==> src/rtl/pipeline_hazard_ctrl.sv <==
// Stall/flush sequencer for the 5-stage pipeline: load-use stall, taken-branch flush, memory-wait stall.
// Optional memory watchdog enabled by defining MEM_TIMEOUT_EN.
module pipeline_hazard_ctrl #(
  parameter int unsigned TIMEOUT_CYCLES = 256
) (
  input  logic        clk,
  input  logic        rstN,
  input  logic [4:0]  rs1_Id,
  input  logic [4:0]  rs2_Id,
  input  logic        usesRs1_Id,
  input  logic        usesRs2_Id,
  input  logic        memRead_Ex,
  input  logic [4:0]  rd_Ex,
  input  logic        branchTaken_Ex,
  input  logic        memAccess_Mem,
  input  logic        memReady,
  output logic        memReq,
  output logic        pcEn,
  output logic        ifIdEn,
  output logic        idExEn,
  output logic        exMemEn,
  output logic        memWbEn,
  output logic        ifIdFlush,
  output logic        idExFlush,
  output logic        memWbBubble,
  output logic [15:0] stallCount,
  output logic        memErr
);

  localparam int unsigned CNT_W = 16;

  typedef enum logic {RUN, MEMWAIT} state_t;

  state_t state, state_next;
  logic   load_use;
  logic   force_done;
  logic   mem_stall;

  if (TIMEOUT_CYCLES < 2 || TIMEOUT_CYCLES > 65535) begin : g_bad_timeout
    $error("TIMEOUT_CYCLES out of range 2..65535");
  end

  assign load_use = memRead_Ex && (rd_Ex != 5'd0) &&
                    ((usesRs1_Id && (rs1_Id == rd_Ex)) || (usesRs2_Id && (rs2_Id == rd_Ex)));

`ifdef MEM_TIMEOUT_EN
  logic [CNT_W-1:0] wait_cnt;

  // A stuck access is released as if memReady had arrived on the last allowed wait cycle.
  assign force_done = (state == MEMWAIT) && memAccess_Mem && !memReady &&
                      (wait_cnt == CNT_W'(TIMEOUT_CYCLES - 1));

  // Counter sits at zero in RUN so it is already cleared when MEMWAIT is entered.
  always_ff @(posedge clk or negedge rstN) begin
    if (!rstN) begin
      wait_cnt <= '0;
      memErr   <= 1'b0;
    end else begin
      if (state == RUN) begin
        wait_cnt <= '0;
      end else if (wait_cnt != {CNT_W{1'b1}}) begin
        wait_cnt <= wait_cnt + CNT_W'(1);
      end
      if (force_done) begin
        memErr <= 1'b1;
      end
    end
  end
`else
  assign force_done = 1'b0;
  assign memErr     = 1'b0;
`endif

  assign mem_stall = memAccess_Mem && !memReady && !force_done;

  // State register and saturating stall counter.
  always_ff @(posedge clk or negedge rstN) begin
    if (!rstN) begin
      state      <= RUN;
      stallCount <= '0;
    end else begin
      state <= state_next;
      if (mem_stall && (stallCount != {CNT_W{1'b1}})) begin
        stallCount <= stallCount + CNT_W'(1);
      end
    end
  end

  // Next state and zero-latency pipeline controls; memStall outranks branch, branch outranks load-use.
  always_comb begin
    state_next  = state;
    memReq      = memAccess_Mem;
    pcEn        = 1'b1;
    ifIdEn      = 1'b1;
    idExEn      = 1'b1;
    exMemEn     = 1'b1;
    memWbEn     = 1'b1;
    ifIdFlush   = 1'b0;
    idExFlush   = 1'b0;
    memWbBubble = 1'b0;

    case (state)
      RUN:     state_next = mem_stall ? MEMWAIT : RUN;
      MEMWAIT: state_next = mem_stall ? MEMWAIT : RUN;
      default: state_next = RUN;
    endcase

    if (!rstN) begin
      memReq  = 1'b0;
      pcEn    = 1'b0;
      ifIdEn  = 1'b0;
      idExEn  = 1'b0;
      exMemEn = 1'b0;
      memWbEn = 1'b0;
    end else if (mem_stall) begin
      pcEn        = 1'b0;
      ifIdEn      = 1'b0;
      idExEn      = 1'b0;
      exMemEn     = 1'b0;
      memWbBubble = 1'b1;
    end else if (branchTaken_Ex) begin
      ifIdFlush = 1'b1;
      idExFlush = 1'b1;
    end else if (load_use) begin
      pcEn      = 1'b0;
      ifIdEn    = 1'b0;
      idExFlush = 1'b1;
    end
  end

endmodule

==> config.mk <==
export PLATFORM = asap7
export DESIGN_NAME = pipeline_hazard_ctrl
export DESIGN_NICKNAME = d
export VERILOG_FILES = /design/src/rtl/pipeline_hazard_ctrl.sv
export SDC_FILE = /design/constraint.sdc
export NUM_CORES = 1
export LEC_CHECK = 0
export ABC_AREA = 1
export BUFFER_PORTS_ARGS = -buffer_cell BUFx3_ASAP7_75t_R
export CAP_MARGIN = 0
export CORE_UTILIZATION = 52
export CORNER = BC
export CTS_CLUSTER_SIZE = 40
export DETAILED_ROUTE_END_ITERATION = 7
export GPL_TIMING_DRIVEN = 0
export PLACE_DENSITY = 0.83
export SYNTH_ARGS = -nofsm -noshare
export SYNTH_HDL_FRONTEND = slang
export SYNTH_SLANG_ARGS = --single-unit
==> constraint.sdc <==
# times in ps, capacitances in fF
create_clock -name clk -period 210 [get_ports clk]
set_input_delay 0 -clock clk [delete_from_list [all_inputs] [get_ports clk]]
set_output_delay 0 -clock clk [all_outputs]
set_load 1 [all_outputs]
; ---- Word-level counts from Yosys, hierarchy flattened
; Cells that the tools add are included.
[word_totals]
register_bits = 16
ram_bits = 0
input_bits = 23
n_memories = 0
mem_bits_ro = 0
latchBits = 0
wordCells = 31
out_inout_bits = 26
[classes]
eq_ne = 3
order_cmp = 0
mul = 0
n_bitwise = 0
add_sub_neg = 1
n_reduce_logical = 9
n_shift = 0
div_mod_pow = 0
mux = 17
[op_table]
columns = cell, n
row1 = $mux 1, 17
row2 = $add 16x1->16 const B, 1
row3 = $ne 16x16->1 const B, 1
row4 = $eq 5x5->1, 2
row5 = $logic_and 1x1->1, 6
row6 = $reduce_bool 5->1, 1
row7 = $logic_not 1->1, 1
row8 = $logic_or 1x1->1, 1

; ---- Longest topological paths before layout
; Gate-level depths: netlist of run 1.
[logic_depth]
word_depth = 8
depth_mapped = 8

; ---- Worst setup path before layout of run 1
; No wires, ideal clock.
[synth_path]
path_kind = register to register
start = register stallCount[0]
end = register stallCount[11]
path_stages_with_launch = 9
synth_period_minus_slack_ps = 194.4
path_buffers = 0
arrival_time_ps = 179.4
path_slack_ps = 15.6
setup_ps = 15.0
cell_sequence = DFFASRHQNx1 > NOR2x2 > NAND2x2 > NOR3x2 > NAND3x2 > NOR2x1 > AOI21x1 > NAND2x1 > NAND2x1
[synth_between]
elab_chain_cells = 2
word_cells_on_any_way = 3
cone_classes = add/sub (1) / eq/ne (1) / reduce/logical (1)
[synth_lines]
columns = item, line_no
row1 = "start, declared", 26  ; output logic [15:0] stallCount,
row2 = "start signal, assigned", 84  ; stallCount <= stallCount + CNT_W'(1);
row3 = "parallel branches: the longest is 2 deep, another holds $add 16x1->16", n/a
; Parallel ways; which one is timed is not known.
; A chain may end at the register's enable or synchronous reset.

; ---- Worst setup path after layout of run 1
[layout_path]
start = register stallCount[2]
end = register stallCount[8]
; The elaborated chain is that of the path after synthesis.

==> results of run 1 <==
cell usage in the layout, fill, tap and decap left out, types with 2 or more instances in the layout:
master / netlist / routed
AND2x2: 7 / 7
AND3x1: 8 / 8
AOI21x1: 3 / 3
BUFx2: 4 / 10
BUFx3: 0 / 51
DFFASRHQNx1: 16 / 16
INVx1: 19 / 19
INVx2: 2 / 2
INVx3: 2 / 2
NAND2x1: 18 / 18
NAND3x2: 3 / 3
NOR2x1: 11 / 11
NOR2x2: 2 / 2
NOR3x2: 2 / 2
OAI21x1: 11 / 11
TIEHIx1: 1 / 16
XNOR2x2: 8 / 8
XOR2x2: 14 / 14
timing repair:
action	in CTS	in global routing
hold buffers	3	0
endpoints found under the setup margin	0	6
endpoints found under the hold margin	16	0
setup buffers	0	5
through the flow:
step	setup WS, ps	TNS (ps)	cells	power [W]	hold slack, ps
2_1_floorplan	15.6	0	158	0.000393	-16.9
3_3_place_gp	4.96	0	249	0.000480	3.76
3_5_place_dp	3.46	0	249	0.000484	3.35
4_1_cts	0.789	0	256	0.000562	10.8
5_1_grt	-1.24	-2.55	261	0.000592	10.9
6_report	5.29	0	261	0.000571	9.21
worst max-delay path: stages, from the launching register on:
cell and delay (ps):
DFFASRHQNx1 55, NOR2x2 20, NAND3x2 21, NOR3x2 18, NAND3x2 24, BUFx6f 19
OAI21x1 8, XOR2x2 24
power groups by stage:
stage          sequential (W)   clock, W  combinational (W)
2_1_floorplan        0.000203          0           0.000190
3_3_place_gp         0.000207          0           0.000272
3_5_place_dp         0.000208          0           0.000276
4_1_cts              0.000205  0.0000791           0.000277
5_1_grt              0.000205  0.0000834           0.000303
6_report             0.000202  0.0000789           0.000290
worst max-delay path by stage:
stage,cells past startpoint,endpoint
final,7,stallCount[8]
after global routing,7,stallCount[8]
after CTS,8,stallCount[11]
after detailed placement,6,stallCount[0]
after global placement,6,stallCount[0]
after floorplan,8,stallCount[11]
cell type report:
type | count | area (um2) | share of cell area, %
buffer | 4 | 0.292 | 1.09
inverter | 24 | 1.20 | 4.47
tap | 44 | 1.28 | 4.80
tie | 17 | 0.744 | 2.78
multi-input combinational | 97 | 11.9 | 44.7
timing repair buffer | 55 | 4.83 | 18.0
clock buffer | 4 | 0.394 | 1.47
sequential | 16 | 6.07 | 22.7
routing by layer:
metal / share of wire [%] / GRT usage, % / vias up
M6: 0 / 0 / 0
M4: 9.2 / 3.03 / 33
M1: - / - / 563
M7: 0 / 0 / -
M2: 31 / 13.7 / 707
M5: 8.4 / 3.57 / 0
M3: 51 / 14.7 / 86
cell usage after synthesis (all sizes together), types with 2 or more instances:
cell type and n:
NAND3 3, OAI21 11, NOR2 13, AND2 7
AND4 2, NOR3 3, XNOR2 8, AOI21 3
BUF 4, XOR2 15, DFFASRHQN 16, INV 24
AND3 8, NAND2 19
kinds of logic after synthesis:
| group | count (synthesis) |
|---|---|
| AND/OR/NAND/NOR | 59 |
| XOR/XNOR | 23 |
| other | 2 |
| AO/OA/AOI/OAI | 15 |
| flip-flops | 16 |
| buffers and inverters | 28 |
==> results.toml, run 1 <==
[global_route]
grt_usage_pct = 7.15
grt_pass1_wl_um = 617
grt-ovfl-total = 0
grt_max_degree = 17
grt_pass1_vias = 1455

[yosys]
synthCells = 143
synth_compound_area_share_pct = 8.79
synthAdderAreaFrac_pct = 0
seq_area_frac_synth_pct = 31.0
synth.largest_area_cell = "DFFASRHQNx1"
syn_area_um2 = 19.6
ys_seq_elements = 16
ys_types = 29
synth_xor_area_share_pct = 18.9
synth_area_leaders = "DFFASRHQNx1 (31%), XOR2x2 (11%), NAND2x1 (8.0%)"
synth-main-ff-cell = "DFFASRHQNx1"
synth-simple-area-share_pct = 33.3
post_synth.cell_area_avg_um2 = 0.137
async_flop_share_pct = 100
ys.warnings.count = 1
synth_comb_area_leader = "simple AND/OR/NAND/NOR gates"
netlist.area_leader.share_pct = 31.0

[cts]
insertion_delay_ps = 33
root_buffer = "BUFx2"
ctsResizeCount = 0
cts_tree = "built"
htreeDepth = 1
cts_max_path_buffers = 2
clkSinkCount = 16
cts_buffers = 3
clk_pin_slew_ps = 22

[die]
ioPinCount = 49
start_util_pct = 54.0
die_h_um = 8.14
core_um2 = 36.2
die-area_um2 = 66.2
die_w_um = 8.14
num_rows = 22

[detailed_routing]
route.m3.wl_um = 193
vias_per_cell = 5.32
wl_m4_um = 35
drc = 0
wl_m2_um = 119
drtIter0Drc = 40
firstDrtPassIters = 2
detail-route-antenna-nets = 0
drt_wl_total_um = 381
num_vias = 1389
post_drt_wl_per_cell_um = 1.46

[sta]
setup_viol = 0
post-route-period-util_pct = 97.5
skew_ps = 2.36
slew_headroom_pct = 76.0
worstMarginPinSlew_ps = 76.7
fin_crit_ps = 205
finalHoldViolCount = 0
report.final.slew_viol_count = 0
max_freq_mhz = 4880

[placed_design]
globalplace.congestion = 0.486
io_buffers = 47
place_area_um2 = 25.6
place_hpwl_um = 315

[layout]
drive_gt1_share_pct = 49.3
finalNetCount = 241
top_regs = "stallCount x16"
largest-register = "stallCount"
largest_register_ffs = 16
fin_util_pct = 73.8
insertedDiodeCount = 0
fillers = 193
syn2layout_area_growth_pct = 36.6
final_area_um2 = 26.7

[pwr]
seqPwrFrac_pct = 35.4
peakVddDrop_mv = 7.61
clockPowerShare_pct = 13.8
swShare_pct = 38.5
power_frac_comb_pct = 50.8
p_per_area_nw_per_um2 = 21400
switchingPower_w = 0.000220
leakage_nw = 16.5
internal-power_w = 0.000351

[setup_path]
rr_worst_depth = 7
cp_max_fo = 7
r2r_start = "stallCount[2]"
arrival_ps = 225
endpoint_kind = "register"
ff2ff_setup_slack_ps = 5
cp-startpoint = "stallCount[2]"
required_ps = 231
critPathKind = "register to register"
r2r_end = "stallCount[8]"
cp-start-kind = "register"

[status]
outcome = "complete, no violations"

[flow_run]
maxCapViolations = 0

[min_path]
holdCritPathClass = "primary input to asynchronous set/reset pin"
Note: power is estimated with default switching activity, not from simulation.
==> inputs of run 2 (changes only) <==
- SETUP_SLACK_MARGIN: not set -> 40.0
==> results.toml, run 2 (synthesis results as in run 1) <==
[status]
outcome = "complete, no violations"

[setup_path]
cpPeakStageDelay_ps = 52
path_depth = 8
endpoint_kind = "register"
crit_end = "stallCount[11]"
r2r_end = "stallCount[11]"
cp_num_buf_inv = 1
cp-startpoint = "stallCount[1]"
required_ps = 229
rr_worst_depth = 8
crit_slowest_cell = "DFFASRHQNx1"
critical-path-top-delay-family = "simple AND/OR/NAND/NOR gates"
crit_top_cell = "NAND2x1"
critPathKind = "register to register"
r2r_start = "stallCount[1]"
path_cells = "NOR2x2, NAND3x2, NOR3x2, BUFx3, NAND2x1, XOR2x2, NAND2x1, NAND2x1"
ff2ff_setup_slack_ps = 17
cp_max_fo = 4
arrival_ps = 212
cp-start-kind = "register"

[placed_design]
globalplace.congestion = 0.482
place_hpwl_um = 304
io_buffers = 47

[global_route]
grt-ovfl-total = 0
grt_usage_pct = 7.88
grt_pass1_wl_um = 668
grt_max_degree = 17
grt_pass1_vias = 1501

[cts]
root_buffer = "BUFx2"
clk_pin_slew_ps = 20
cts_tree = "built"
clkSinkCount = 16
cts_buffers = 3
insertion_delay_ps = 32
htreeDepth = 1
cts_max_path_buffers = 2

[die]
die_w_um = 8.14
num_rows = 22
start_util_pct = 54.0
ioPinCount = 49
die-area_um2 = 66.2
die_h_um = 8.14
core_um2 = 36.2

[sta]
report.final.slew_viol_count = 0
skew_ps = 2.43
setup_viol = 0
finalHoldViolCount = 0
holdWs_ps = 0.00146
post-route-period-util_pct = 92.0
rsz0062_at_grt = "true"
slew_headroom_pct = 74.9
fin_crit_ps = 193
worstMarginPinSlew_ps = 80.4
tns_ps = 0
max_freq_mhz = 5180

[layout]
fillers = 176
finalNetCount = 251
multi_input_area_um2 = 12.3
drive_gt1_share_pct = 51.8
top_regs = "stallCount x16"
syn2layout_area_growth_pct = 41.5
largest_register_ffs = 16
final_cell_mix = "BUFx3 (62), INVx1 (19), NAND2x1 (18)"
largest-register = "stallCount"
final_common_cell = "BUFx3"
insertedDiodeCount = 0
ff_latch_area_um2 = 6.07

[detailed_routing]
wl_m4_um = 33
route.m3.wl_um = 206
vias_per_cell = 5.44
wl_m2_um = 128
num_vias = 1469
drtIter0Drc = 3
drt_wl_total_um = 405
drc = 0
firstDrtPassIters = 2
post_drt_wl_per_cell_um = 1.50
highest_layer = "M5"
detail-route-antenna-nets = 0

[pwr]
p_per_area_nw_per_um2 = 21500
power_w = 0.000595
leakage_nw = 17.3
peakVddDrop_mv = 5.91

[min_path]
holdCritPathClass = "primary input to asynchronous set/reset pin"

[flow_run]
maxCapViolations = 0
run 2: cell types whose count changed in the layout (fill, tap and decap cells not counted), sizes merged:
cell and delta:
BUF +8, NAND3 +1
run 2: worst min path at each step:
stage | to | slack (ps) | cells past startpoint
2_1_floorplan | stallCount[0] | -17 | 0
3_3_place_gp | stallCount[4] | 4 | 1
3_5_place_dp | stallCount[8] | 4 | 1
4_1_cts | stallCount[8] | 1 | 3
5_1_grt | stallCount[8] | 2 | 3
6_report | stallCount[15] | 0.001 | 3
run 2: per-stage QoR:
stage / cell area, um2 / utilization (%) / cells / setup WS [ps]
2_1_floorplan: 20.2 / - / 158 / 17.8
3_3_place_gp: 25.6 / 70.7 / 249 / 5.58
3_5_place_dp: 25.6 / 70.7 / 249 / 3.65
4_1_cts: 27.5 / 75.7 / 267 / 15.6
5_1_grt: 27.7 / 76.5 / 270 / 12.2
6_report: 27.7 / 76.5 / 270 / 16.8
run 2: power by group:
part | internal, W | switching (W) | total, W | leakage (nW)
logic | 0.000194 | 0.000151 | 0.000345 | 15.3
registers | 0.000150 | 0.0000448 | 0.000195 | 1.86
clock network | 0.0000195 | 0.0000354 | 0.0000549 | 0.130
run 2: cell type report:
type                       count  area share (%)
inverter                      24            4.31
buffer                         4            1.05
multi-input combinational     98            44.6
tap                           44            4.63
tie                           17            2.68
sequential                    16            21.9
timing repair buffer          64            20.1
clock buffer                   3           0.789
run 2: what timing repair did:
action,in CTS,in global routing
hold endpoints to repair,16,0
hold buffers,2,0
cloned,1,0
resized for setup,3,0
endpoints found under the setup margin,16,16
setup buffers,12,3
pin swaps,20,11
run 2: per-layer routing:
metal,up-vias,GRT usage [%]
M1,583,-
M2,755,15.2
M3,89,16.6
M6,0,0
M5,0,3.83
M7,-,0
M4,42,2.91
run 2: worst register-to-register path, stage delays in order, from the launching register on:
cell	delay, ps
DFFASRHQNx1	52
NOR2x2	21
NAND3x2	18
NOR3x2	20
BUFx3	21
NAND2x1	8
XOR2x2	26
NAND2x1	7
NAND2x1	9
==> inputs of run 3 (changes only) <==
==> constraint.sdc (replaced) <==
# times in ps, capacitances in fF
create_clock -name clk -period 210 [get_ports clk]
set_input_delay 42 -clock clk [delete_from_list [all_inputs] [get_ports clk]]
set_output_delay 42 -clock clk [all_outputs]
set_load 1 [all_outputs]
==> results.toml, run 3 (synthesis results as in run 1) <==
[die]
start_util_pct = 54.0
core_um2 = 36.2
die_w_um = 8.14
die-area_um2 = 66.2
die_h_um = 8.14
ioPinCount = 49
num_rows = 22

[cts]
root_buffer = "BUFx2"
cts_max_path_buffers = 2
clk_pin_slew_ps = 22
clkSinkCount = 16
hold_buffers = 0
htreeDepth = 1
cts_buffers = 3
insertion_delay_ps = 33
cts_tree = "built"

[placed_design]
globalplace.congestion = 0.480
place_hpwl_um = 312
dp.cells = 249
io_buffers = 47

[detailed_routing]
firstDrtPassIters = 2
detail-route-antenna-nets = 0
num_vias = 1482
vias_per_cell = 5.39
post_drt_wl_per_cell_um = 1.49
drt_wl_total_um = 411
drc = 0
drtIter0Drc = 23

[setup_path]
cpPeakStageDelay_ps = 19
critical-path-top-delay-family = "simple AND/OR/NAND/NOR gates"
cp_max_fo = 3
cp-start-kind = "primary input"
crit_slowest_cell = "XNOR2x2"
critPathKind = "primary input to primary output"
cp_num_buf_inv = 3
arrival_ps = 162
endpoint_kind = "primary output"
required_ps = 168
path_cells = "BUFx12f, XNOR2x2, AND3x1, AND3x1, OAI21x1, AO21x1, BUFx3, BUFx3"

[sta]
post-route-period-util_pct = 96.9
skew_ps = 2.90
report.final.slew_viol_count = 0
finalHoldViolCount = 0
worstMarginPinSlew_ps = 52.4
fin_crit_ps = 204
setup_viol = 0
tns_ps = 0
rsz0062_at_grt = "true"
max_freq_mhz = 4910
slew_headroom_pct = 83.6

[layout]
largest_register_ffs = 16
syn2layout_area_growth_pct = 47.3
largest-register = "stallCount"
final_common_cell = "BUFx3"
final_cells = 275
finalNetCount = 255
final_cell_mix = "BUFx3 (62), NAND2x1 (17), DFFASRHQNx1 (16), TIEHIx1 (16), INVx1 (15)"
drive_gt1_share_pct = 55.0
top_regs = "stallCount x16"
insertedDiodeCount = 0

[status]
outcome = "complete, no violations"

[pwr]
swShare_pct = 37.4
power_frac_comb_pct = 58.4
seqPwrFrac_pct = 29.0
switchingPower_w = 0.000236
internal-power_w = 0.000396
clockPowerShare_pct = 12.6
leakage_nw = 18.8
peakVddDrop_mv = 7.71
p_per_area_nw_per_um2 = 21900

[flow_run]
maxCapViolations = 0

[global_route]
busiest_layer = "M3"
grt_max_degree = 22
use_m3_pct = 15.7
grt-ovfl-total = 0
grt_pass1_wl_um = 646
gr-usage-m4_pct = 2.35
grt_pass1_vias = 1507
grt_usage_pct = 7.64
grt_use_m2_pct = 14.8

[min_path]
holdCritPathClass = "primary input to asynchronous set/reset pin"
[run 3: cell count changes in the layout (fill, tap and decap cells not counted), sizes merged]
| cell | previous run | this run |
|---|---|---|
| BUF | 71 | 76 |
[run 3: power by group through the flow]
stage / sequential [W] / combinational [W] / clock [W]
after global placement: 0.000207 / 0.000273 / 0
final: 0.000183 / 0.000369 / 0.0000796
after CTS: 0.000193 / 0.000339 / 0.0000802
after global routing: 0.000186 / 0.000383 / 0.0000832
after detailed placement: 0.000208 / 0.000276 / 0
after floorplan: 0.000203 / 0.000190 / 0
[run 3: metrics by stage]
stage | total power (W) | worst slack (ps) | utilization [%] | hold WS, ps | area, um2
final | 0.000632 | 6.43 | 79.6 | 8.77 | 28.8
after global routing | 0.000652 | 2.53 | 79.6 | 7.37 | 28.8
after CTS | 0.000612 | 6.67 | 77.8 | 8.89 | 28.2
after detailed placement | 0.000485 | 2.58 | 70.9 | 43.8 | 25.7
after global placement | 0.000480 | 4.06 | 70.9 | 43.2 | 25.7
after floorplan | 0.000394 | 17.8 | - | 25.1 | 20.3
[run 3: what timing repair did]
| action | in CTS | in global routing |
|---|---|---|
| gates cloned | 1 | 0 |
| setup buffers | 15 | 6 |
| resized for setup | 12 | 3 |
| pin swaps | 24 | 6 |
| endpoints found under the setup margin | 20 | 23 |
| hold endpoints to repair | 0 | 0 |
[run 3: layout make-up]
cell class	count	area (um2)
timing repair buffer	68	6.44
sequential	16	6.07
clock buffer	4	0.394
buffer	4	0.306
tie	17	0.744
multi-input combinational	98	12.3
fill	189	7.41
tap	44	1.28
inverter	24	1.25
[run 3: worst paths after layout]
kind                                     start        endpoint  slack [ps]  depth (start not counted)
worst max-delay path                  rd_Ex[3]            pcEn           6                          8
worst min-delay path                      rstN   stallCount[4]           9                          1
worst max register to register   stallCount[4]   stallCount[1]          18                          7
worst min register to register  stallCount[14]  stallCount[14]          44                          1
max in group asynchronous                 rstN   stallCount[1]         189                          1
min in group clk                stallCount[14]  stallCount[14]          44                          1
[run 3: metal layers]
layer,wire length (um),vias up
M1,-,591
M2,130,771
M3,208,84
M4,33,36
M5,39,0
M6,0,0
M7,0,-
[run 3: worst register-to-register path, delay by kind of cell (launching register included)]
family | cells | stage delay, ps
AOI/OAI and AO/OA | 1 | 10
xor gates and xnor gates | 1 | 25
DFF | 1 | 48
and+or+nand+nor | 4 | 78
buffers and inverters | 1 | 18
